**src/rtl/byte_arb_pkg.sv**
```systemverilog
// Shared types and constants for the round-robin byte register arbiter.
// The BYTE_ARB_LOCK_EN macro adds per-requester lock support in the interface and the top.
package byte_arb_pkg;

    typedef enum logic {
        EMPTY = 1'b0,
        FULL  = 1'b1
    } state_t;

    localparam int DEF_NUM_REQ = 4;
    localparam int DEF_WIDTH   = 8;

    // A one-requester build still needs a one-bit index.
    function automatic int idx_width(input int n);
        return (n > 1) ? $clog2(n) : 1;
    endfunction

endpackage

```
**src/rtl/byte_reg_arbiter_if.sv**
```systemverilog
// Requester and downstream bundle for byte_reg_arbiter.
// Defining BYTE_ARB_LOCK_EN adds the req_lock vector.
interface byte_reg_arbiter_if
    import byte_arb_pkg::*;
#(
    parameter int NUM_REQ = DEF_NUM_REQ,
    parameter int WIDTH   = DEF_WIDTH
);
    localparam int IDX_W = idx_width(NUM_REQ);

    logic [NUM_REQ-1:0]       req_valid;
    logic [NUM_REQ*WIDTH-1:0] req_data;
    logic [NUM_REQ-1:0]       req_ready;
`ifdef BYTE_ARB_LOCK_EN
    logic [NUM_REQ-1:0]       req_lock;
`endif
    logic                     out_valid;
    logic [WIDTH-1:0]         out_data;
    logic [IDX_W-1:0]         out_src;
    logic                     out_ready;

`ifdef BYTE_ARB_LOCK_EN
    modport master (
        output req_valid, req_data, req_lock, out_ready,
        input  req_ready, out_valid, out_data, out_src
    );
    modport slave (
        input  req_valid, req_data, req_lock, out_ready,
        output req_ready, out_valid, out_data, out_src
    );
`else
    modport master (
        output req_valid, req_data, out_ready,
        input  req_ready, out_valid, out_data, out_src
    );
    modport slave (
        input  req_valid, req_data, out_ready,
        output req_ready, out_valid, out_data, out_src
    );
`endif

endinterface

```
**src/rtl/byte_reg_arbiter_rr_pick.sv**
```systemverilog
// Combinational round-robin picker: first set bit of req searching upward from ptr+1.
module rr_pick
    import byte_arb_pkg::*;
#(
    parameter int NUM_REQ = DEF_NUM_REQ,
    localparam int IDX_W  = idx_width(NUM_REQ)
) (
    input  logic [NUM_REQ-1:0] req,
    input  logic [IDX_W-1:0]   ptr,
    output logic [IDX_W-1:0]   sel,
    output logic               any_req
);

    // Walk from the farthest candidate back to the nearest so the nearest wins.
    always_comb begin
        sel     = '0;
        any_req = 1'b0;
        for (int k = NUM_REQ; k >= 1; k--) begin
            if (req[(int'(ptr) + k) % NUM_REQ]) begin
                sel     = IDX_W'((int'(ptr) + k) % NUM_REQ);
                any_req = 1'b1;
            end
        end
    end

endmodule

```
**src/rtl/byte_reg_arbiter.sv**
```systemverilog
// Round-robin arbiter sharing one registered byte stage between NUM_REQ requesters.
// BYTE_ARB_LOCK_EN lets a requester lock the grant across several beats.
//
//   state | meaning
//   ------+-------------------------------------------
//   EMPTY | output buffer holds no beat
//   FULL  | output buffer holds a beat for downstream
module byte_reg_arbiter
    import byte_arb_pkg::*;
#(
    parameter int NUM_REQ = DEF_NUM_REQ,
    parameter int WIDTH   = DEF_WIDTH
) (
    input logic               clk,
    input logic               rst,
    byte_reg_arbiter_if.slave bus
);

    localparam int IDX_W = idx_width(NUM_REQ);
    localparam logic [IDX_W-1:0] PTR_RST = IDX_W'(NUM_REQ - 1);

    state_t             state, state_nxt;
    logic [IDX_W-1:0]   rr_ptr;
    logic [IDX_W-1:0]   sel;
    logic               any_req;
    logic               can_accept;
    logic               xfer;
    logic [NUM_REQ-1:0] cand;
    logic [WIDTH-1:0]   data_q;
    logic [IDX_W-1:0]   src_q;

`ifdef BYTE_ARB_LOCK_EN
    logic               lock_active;
    logic [IDX_W-1:0]   lock_idx;
    logic [NUM_REQ-1:0] lock_mask;

    assign lock_mask = NUM_REQ'(1) << lock_idx;
    assign cand      = lock_active ? (bus.req_valid & lock_mask) : bus.req_valid;
`else
    assign cand      = bus.req_valid;
`endif

    rr_pick #(.NUM_REQ(NUM_REQ)) u_pick (
        .req     (cand),
        .ptr     (rr_ptr),
        .sel     (sel),
        .any_req (any_req)
    );

    // Draining and refilling in the same cycle keeps full throughput.
    assign can_accept = (state == EMPTY) || (bus.out_ready && (state == FULL));
    assign xfer       = rst && any_req && can_accept;

    always_ff @(posedge clk) begin
        if (!rst) state <= EMPTY;
        else      state <= state_nxt;
    end

    always_comb begin
        state_nxt = state;
        case (state)
            EMPTY:   if (xfer) state_nxt = FULL;
            FULL: begin
                if (xfer)               state_nxt = FULL;
                else if (bus.out_ready) state_nxt = EMPTY;
            end
            default: state_nxt = EMPTY;
        endcase
    end

    always_comb begin
        bus.req_ready = '0;
        if (xfer) bus.req_ready[sel] = 1'b1;
        bus.out_valid = (state == FULL);
    end

    always_ff @(posedge clk) begin
        if (!rst) begin
            data_q <= '0;
            src_q  <= '0;
            rr_ptr <= PTR_RST;
        end else if (xfer) begin
            data_q <= bus.req_data[int'(sel)*WIDTH +: WIDTH];
            src_q  <= sel;
            rr_ptr <= sel;
        end
    end

`ifdef BYTE_ARB_LOCK_EN
    always_ff @(posedge clk) begin
        if (!rst) begin
            lock_active <= 1'b0;
            lock_idx    <= '0;
        end else if (xfer) begin
            if (bus.req_lock[sel]) begin
                lock_active <= 1'b1;
                lock_idx    <= sel;
            end else if (lock_active && (sel == lock_idx)) begin
                lock_active <= 1'b0;
            end
        end
    end
`endif

    assign bus.out_data = data_q;
    assign bus.out_src  = src_q;

endmodule
```
**src/flat_wrapper.sv**
```systemverilog
// flat-port wrapper written by rule: the top's interface ports become plain ports
module byte_reg_arbiter_flat import byte_arb_pkg::*;
#(
    parameter int NUM_REQ = DEF_NUM_REQ,
    parameter int WIDTH   = DEF_WIDTH
)
  (clk, rst, bus_req_valid, bus_req_data, bus_out_ready, bus_req_ready, bus_out_valid, bus_out_data, bus_out_src);
  byte_reg_arbiter_if #(.NUM_REQ(NUM_REQ), .WIDTH(WIDTH)) bus_i ();
  input logic clk;
  input logic rst;
  input wire logic [$bits(bus_i.req_valid)-1:0] bus_req_valid;
  input wire logic [$bits(bus_i.req_data)-1:0] bus_req_data;
  input wire logic [$bits(bus_i.out_ready)-1:0] bus_out_ready;
  output wire logic [$bits(bus_i.req_ready)-1:0] bus_req_ready;
  output wire logic [$bits(bus_i.out_valid)-1:0] bus_out_valid;
  output wire logic [$bits(bus_i.out_data)-1:0] bus_out_data;
  output wire logic [$bits(bus_i.out_src)-1:0] bus_out_src;
  assign bus_i.req_valid = bus_req_valid;
  assign bus_i.req_data = bus_req_data;
  assign bus_i.out_ready = bus_out_ready;
  assign bus_req_ready = bus_i.req_ready;
  assign bus_out_valid = bus_i.out_valid;
  assign bus_out_data = bus_i.out_data;
  assign bus_out_src = bus_i.out_src;
  byte_reg_arbiter #(.NUM_REQ(NUM_REQ), .WIDTH(WIDTH)) u_core (.clk(clk), .rst(rst), .bus(bus_i));
endmodule
```
**config.mk**
```make
export PLATFORM = ihp-sg13g2
export DESIGN_NAME = byte_reg_arbiter_flat
export DESIGN_NICKNAME = d
export VERILOG_FILES = /design/src/rtl/byte_arb_pkg.sv /design/src/rtl/byte_reg_arbiter_if.sv /design/src/rtl/byte_reg_arbiter_rr_pick.sv /design/src/rtl/byte_reg_arbiter.sv /design/src/flat_wrapper.sv
export SDC_FILE = /design/constraint.sdc
export NUM_CORES = 1
export LEC_CHECK = 0
export BUFFER_PORTS_ARGS = -buffer_cell sg13g2_buf_2
export CORE_AREA = 20 20 83 86
export DETAILED_ROUTE_END_ITERATION = 8
export DIE_AREA = 0 0 103 106
export GPL_ROUTABILITY_DRIVEN = 0
export PLACE_DENSITY = 0.7
export SETUP_SLACK_MARGIN = 0.02
export SLEW_MARGIN = 20
export SYNTH_ARGS = -nofsm -noshare
export SYNTH_HDL_FRONTEND = slang
export SYNTH_SLANG_ARGS = --single-unit
```
**constraint.sdc**
```tcl
create_clock -name clk -period 1.75 [get_ports clk]
set_clock_uncertainty 0.05 [all_clocks]
set_input_delay 0.35 -clock clk [delete_from_list [all_inputs] [get_ports clk]]
set_output_delay 0.35 -clock clk [all_outputs]
set_load 0.02 [all_outputs]
```
# Yosys cells after proc, flatten, opt, wreduce, memory -nomap -nowiden
# Cells that the tools add are included.
# W data, S select, Z words.
[totals] ff_bits=13 inputBits=39
[classes] addsub=4 magnitude_cmp=6 n_shift=1 muxes=27 bitwise=5 n_reduce_logical=9
[ops] op="$shiftx A32 B6 Y8" n=1
[ops] op="$lt A3 B4 Y1 const B" n=4
[ops] op="$mux W1" n=16
[ops] op="$bmux W1 S2" n=4
[ops] op="$mux W2" n=4
[ops] op="$reduce_or A2 Y1" n=4
[ops] op="$add A2 B1 Y2 const B" n=2
[ops] op="$add A2 B2 Y2 const B" n=2
[ops] op="$and A1 B1 Y1 const A" n=4
[ops] op="$logic_and A1 B1 Y1" n=4
[ops] op="$mux W4" n=1
[ops] op="$lt A2 B3 Y1 const B" n=1
[ops] op="$demux W1 S2" n=1
[ops] op="$ge A2 B1 Y1 const B" n=1
[ops] op="$pmux W1 S2" n=1
[ops] op="$logic_or A1 B1 Y1" n=1
[ops] op="$not A1 Y1" n=1

# Longest topological paths before layout
# Gate-level depths: netlist (run 1).
[depth] ltp_word=15 ltp_mapped=7

# By module
# From an unflattened synthesis (run 1), not the netlist that was laid out.
[unflattened] hier_cells=90 hier_area_um2=1609.3
[by_module_without_submodules] module="byte_reg_arbiter" n_inst=1 cells_each=75 area_each_um2=1467.8
[by_module_without_submodules] module="rr_pick" n_inst=1 cells_each=15 area_each_um2=141.5

# Worst setup path before layout (run 1)
# No wires, ideal clock.
[synth_timing] kind="input -> output" from="input port bus_req_valid[3]" to="output port bus_req_ready[2]" arrival_time_ps=1090 slack_ps=260 cell_stages=6 path_buffers=1 cell_sequence="nor2b_1 > a21oi_1 > a21oi_1 > and3_1 > buf_2 > nor2b_1"
[synth_between] elab_chain_len=12 elab_cells_between_ends=28 cone_classes="2 x order compare; 23 x mux; 3 x reduce/logical"
[synth_rtl] item="start: declaration" line_no="flat_wrapper.sv:11" rtl="input wire logic [$bits(bus_i.req_valid)-1:0] bus_req_valid;"
[synth_rtl] item="$bmux W1 S2" line_no="byte_reg_arbiter_rr_pick.sv:19" rtl="if (req[(int'(ptr) + k) % NUM_REQ]) begin"
[synth_rtl] item="$mux W1 (not written as such) (2 in series)" line_no="byte_reg_arbiter_rr_pick.sv:19"
[synth_rtl] item="$mux W2 (4 in series)" line_no="byte_reg_arbiter_rr_pick.sv:19"
[synth_rtl] item="$lt A2 B3 Y1 (not written as such) or $ge A2 B1 Y1 (tied branches)" line_no="byte_reg_arbiter.sv:73" rtl="if (xfer) bus.req_ready[sel] = 1'b1;"
[synth_rtl] item="$logic_and A1 B1 Y1 (not written as such)" line_no="byte_reg_arbiter.sv:73"
[synth_rtl] item="$mux W1 (not written as such)" line_no="byte_reg_arbiter.sv:73"
[synth_rtl] item="$demux W1 S2" line_no="byte_reg_arbiter.sv:73"
[synth_rtl] item="$mux W4 (*)" line_no="byte_reg_arbiter.sv:73"
[synth_rtl] item="end: declaration" line_no="flat_wrapper.sv:14" rtl="output wire logic [$bits(bus_i.req_ready)-1:0] bus_req_ready;"
# Every way passes the cells marked *; elsewhere a longest branch is shown, timed or not. The select of a mux whose other input is x is not followed.

# Final worst setup path (run 1)
# Same ends and word-level chain as after synthesis.

==> impl_metrics.toml, run 1 <==
[outcome]
outcome = "complete, no violations"

[layout]
diodes = 0
area.growth.synth_to_final_pct = 41.30
fill_cells = 229
final-seq-area_sq_um = 636.9
layout.cells.non_filler = 166
multiInputGateArea_sq_um = 814.7
design_area_sq_um = 2123
layout.nets = 206
drive_gt1_share_pct = 36.14

[global_routing]
grt_pass1_vias = 846
grt-ovfl-total = 0
antenna_found_initial = 0
grt_max_degree = 9
track_usage_pct = 4.971
grt_pass1_wl_mm = 5.803

[setup_path]
critPathMaxFanout = 7
crit_required_ns = 1.35
crit_type = "input pin to output pin"
arrival_ns = 1.20
end_kind = "output pin"
cp-start-kind = "input pin"

[clock_tree]
cts_resized = 0
cts.sinks = 13
cts_buffer_depth = 2
tritoncts = "done"
root_buffer = "buf_2"
htree_num_levels = 1
cts_made_buffers = 3
postCtsHoldBufs = 0
clk_latency_ns = 0.17
cts_setup_buffers = 0
path_clk_slew_ns = 0.07

[floorplan]
num_tap_cells = 0
die_w_um = 103
die_y_um = 106
coreArea_sq_um = 3774
pin_count = 54
die_area_sq_um = 10920
initial_core_util_pct = 39.81
row_count = 16

[pwr]
ir_worst_vdd_uv = 3075
p_per_area_nw_per_um2 = 354.2
p_leak_uw = 0.1124
p_total_uw = 751.9

[yosys]
synth_comb_area_leader = "simple AND/OR/NAND/NOR gates"
syn_inst = 93
synth_compound_area_share_pct = 11.94
synthSimpleGateAreaFrac_pct = 21.74
synthXorXnorAreaFrac_pct = 0
synth_area_per_cell_sq_um = 16.15
yosys_warnings = 1
syn-cell-area_sq_um = 1502
synth_mux_area_share_pct = 20.54
ys_types = 20
ys_seq_area_share_pct = 42.40
synth-seq-cells = 13

[timing]
tightest_slew_ns = 0.2537
worst_hold_slack_ns = 0.2634
fmax_mhz = 623.8
setup_viol = 0
drv_fanout = 0
tns_ns = 0
maxSlewHeadroom_pct = 89.88
hold_viol_final = 0
rsz0062_at_grt = "false"
min_period_over_period_pct = 91.61
period_needed_ns = 1.603
slew_violations = 0

[placed_design]
placed_area_sq_um = 2090
port_buffers = 53
place_inst = 162
dp_hpwl_mm = 3.360

[detailed_routing]
wl_mm = 3.980
vias_per_cell = 5.114
drc = 0
drtPass1Iterations = 4
vias = 849
ant_nets = 0
wl_per_cell_um = 23.98
drtIter0Drc = 45

[flow_run]
max_cap_violations = 0

[hold_path]
hp-class = "flip-flop to flip-flop"
-- path summary, 6_finish.rpt --
kind	startpoint	to	slack, ns	cells past startpoint
worst max-delay path	bus_req_valid[3]	bus_req_ready[2]	0.15	7
worst max register to register	u_core.rr_ptr[1]	u_core.bus.out_data[6]	0.36	8
worst min-delay path	u_core.bus.out_src[1]	u_core.bus.out_src[1]	0.26	2
worst min register to register	u_core.bus.out_src[1]	u_core.bus.out_src[1]	0.26	2
-- registers in the layout, summed over array words and instances (netlist names) --
name,flops
u_core.rr_ptr,2
u_core.bus.out_src,2
u_core.bus.out_valid,1
u_core.bus.out_data,8
-- cell families after synthesis --
group	count (synthesis)
multiplexers	17
AO/OA/AOI/OAI	18
buffers and inverters	5
other	1
AND/OR/NAND/NOR	39
flip-flops	13
-- critical path: stages --
cell	delay [ns]
buf_2	0.08
nor2b_1	0.10
a21oi_1	0.08
a21oi_1	0.11
and3_1	0.23
nor2b_1	0.13
buf_2	0.12
-- power breakdown --
part           total [uW]  internal [uW]  switching [uW]
clock                97.3           36.2            61.0
sequential            453            439            14.0
combinational         201            103            98.2
total                 752            578             173
-- area by class of cell --
cell class / count / share of cell area [%]
Inverter: 2 / 0.5128
Clock inverter: 1 / 0.2564
Tie cell: 13 / 4.444
Multi-Input combinational cell: 74 / 38.38
Sequential cell: 13 / 30.00
Timing Repair Buffer: 60 / 25.13
Clock buffer: 3 / 1.282
-- cells in the final DEF (no fill, tap or decap), types with 3 or more instances in the layout --
cell / instances
tiehi: 13
dfrbpq_1: 13
nand2_1: 19
o21ai_1: 3
a22oi_1: 9
nor2b_1: 4
a21oi_1: 6
mux2_1: 17
buf_2: 57
buf_1: 6
nand2b_1: 4
inv_1: 3
nor2_1: 3
-- synth_stat cells --
master    number  area [sq um]
tiehi          1         7.258
inv_1          2         10.89
nand2_1       19         137.9
nand3_1        1         9.072
a21oi_1        6         54.43
and3_1         1         12.70
nor2_1         3         21.77
buf_2          2         18.14
dfrbpq_1      13         636.9
buf_4          1         14.52
o21ai_1        3         27.22
nor2_2         2         21.77
nor2b_2        1         12.70
nand2b_1       4         36.29
nor3_1         1         9.072
nor2b_1        4         36.29
mux2_1        17         308.4
a22oi_1        9         97.64
and2_1         2         18.14
nor4_1         1         10.89
-- layer usage --
metal | track usage [%] | up-vias | share of wire [%] | wire (um)
Metal1 | - | 467 | - | -
Metal3 | 7.209 | 12 | 43 | 1699
Metal2 | 13.66 | 370 | 56 | 2246
Metal4 | 0 | 0 | 0.85 | 34
Metal5 | 0 | - | 0 | 0
-- per-stage QoR --
stage                     util (%)  setup slack (ns)
after global routing         56.25            0.1027
after floorplan                  -            0.2597
after CTS                    56.25            0.1689
after detailed placement     55.38            0.1288
final                        56.25            0.1468
after global placement       55.38            0.1946
Power figures use the tool's default switching activity.
==> run 2: changes to the inputs <==
Clock period 1.75 ns to 2 ns, I/O delays scaled along.
==> impl_metrics.toml, run 2 (synthesis results as in run 1) <==
[floorplan]
pin_count = 54
row_count = 16
initial_core_util_pct = 39.81
num_tap_cells = 0
die_w_um = 103
coreArea_sq_um = 3774
die_y_um = 106
die_area_sq_um = 10920

[detailed_routing]
vias = 862
wl_mm = 3.941
wl_per_cell_um = 24.03
drtPass1Iterations = 4
drc = 0
vias_per_cell = 5.256
ant_nets = 0
drtIter0Drc = 58

[setup_path]
end_kind = "output pin"
critPathBufInv = 2
crit_path_cell_trace = "buf_2 > nor2b_1 > a21oi_1 > a21oi_1 > and3_1 > nor2b_1 > buf_2"
cp-start-kind = "input pin"
crit_type = "input pin to output pin"
crit_required_ns = 1.55
reg2reg_depth = 7
cpMaxStageDelayCell = "and3_1"
cpPeakStageDelay_ns = 0.25
arrival_ns = 1.32
cp_top_family = "simple AND/OR/NAND/NOR gates"
critPathMaxFanout = 7
cp.depth = 7

[outcome]
outcome = "complete, no violations"

[clock_tree]
path_clk_slew_ns = 0.07
cts_made_buffers = 3
cts_setup_buffers = 0
htree_num_levels = 1
cts.sinks = 13
clk_latency_ns = 0.18
cts_buffer_depth = 2
cts_resized = 0
tritoncts = "done"
root_buffer = "buf_2"
postCtsHoldBufs = 0

[hold_path]
whs_path_depth = 2
hp-class = "flip-flop to flip-flop"

[global_routing]
antenna_found_initial = 0
grt_pass1_wl_mm = 5.976
track_usage_pct = 5.077
grt_pass1_vias = 911
grt_max_degree = 9
grt-ovfl-total = 0

[layout]
drive_gt1_share_pct = 35.98
area.growth.synth_to_final_pct = 40.22
layout.nets = 204
largest_register_ffs = 8
final_common_cell = "buf_2"
layout.cells.non_filler = 164
fill_cells = 225
most-common-layout-cells = "56 x buf_2, 19 x nand2_1, 17 x mux2_1"
diodes = 0

[timing]
worst_hold_slack_ns = 0.2758
period_needed_ns = 1.769
setup_viol = 0
setup_ws_ns = 0.2311
drv_fanout = 0
tightest_slew_ns = 0.3174
maxSlewHeadroom_pct = 87.34
tns_ns = 0
slew_violations = 0
hold_viol_final = 0
rsz0062_at_grt = "false"
fmax_mhz = 565.3
min_period_over_period_pct = 88.45

[pwr]
p_leak_uw = 0.1145
p_per_area_nw_per_um2 = 311.9
ir_worst_vdd_uv = 1531

[placed_design]
port_buffers = 53
place_inst = 160
dp_hpwl_mm = 3.417
place_worst_setup_slack_ns = 0.2054

[flow_run]
max_cap_violations = 0
==> run 2: changes by cell type in the layout (fill, tap and decap cells not counted), sizes merged <==
cell / delta
buf: -2
==> run 2: layout make-up <==
class,instances,area [sq um],share of cell area [%]
tie cells,13,94.35,4.479
clock buffers,3,27.22,1.292
inverters,2,10.89,0.5168
repair buffers,58,517.1,24.55
clock inverters,1,5.443,0.2584
multi-input cells,74,814.7,38.67
flip-flops and latches,13,636.9,30.23
==> run 2: through the flow <==
step	utilization, %	total power (uW)	area [sq um]
final	55.82	657.1	2107
after global routing	55.82	686.9	2107
after CTS	55.82	662.0	2107
after detailed placement	54.95	578.0	2074
after global placement	54.95	572.2	2074
after floorplan	-	509.5	1589
==> run 2: path summary, 6_finish.rpt <==
check	start	endpoint	slack (ns)
setup / recovery	bus_req_valid[3]	bus_req_ready[2]	0.23
hold / removal	u_core.bus.out_src[1]	u_core.bus.out_src[1]	0.28
setup reg to reg	u_core.rr_ptr[1]	u_core.bus.out_data[5]	0.52
hold reg to reg	u_core.bus.out_src[1]	u_core.bus.out_src[1]	0.28
==> run 2: layer usage <==
layer,wire length [um],track usage [%],vias up
Metal5,0,0,-
Metal4,38,0,0
Metal3,1668,7.340,8
Metal2,2234,13.98,389
Metal1,-,-,465
==> run 2: worst min-delay path, stage by stage, from the launching register on <==
cell	delay, ns
dfrbpq_1	0.20
nand2b_1	0.04
a21oi_1	0.06
==> run 2: power by group <==
| group | total (uW) | switching, uW | internal [uW] |
|---|---|---|---|
| Clock | 87.1 | 55.3 | 31.8 |
| Combinational | 173 | 84.9 | 88.0 |
| Sequential | 397 | 12.9 | 384 |
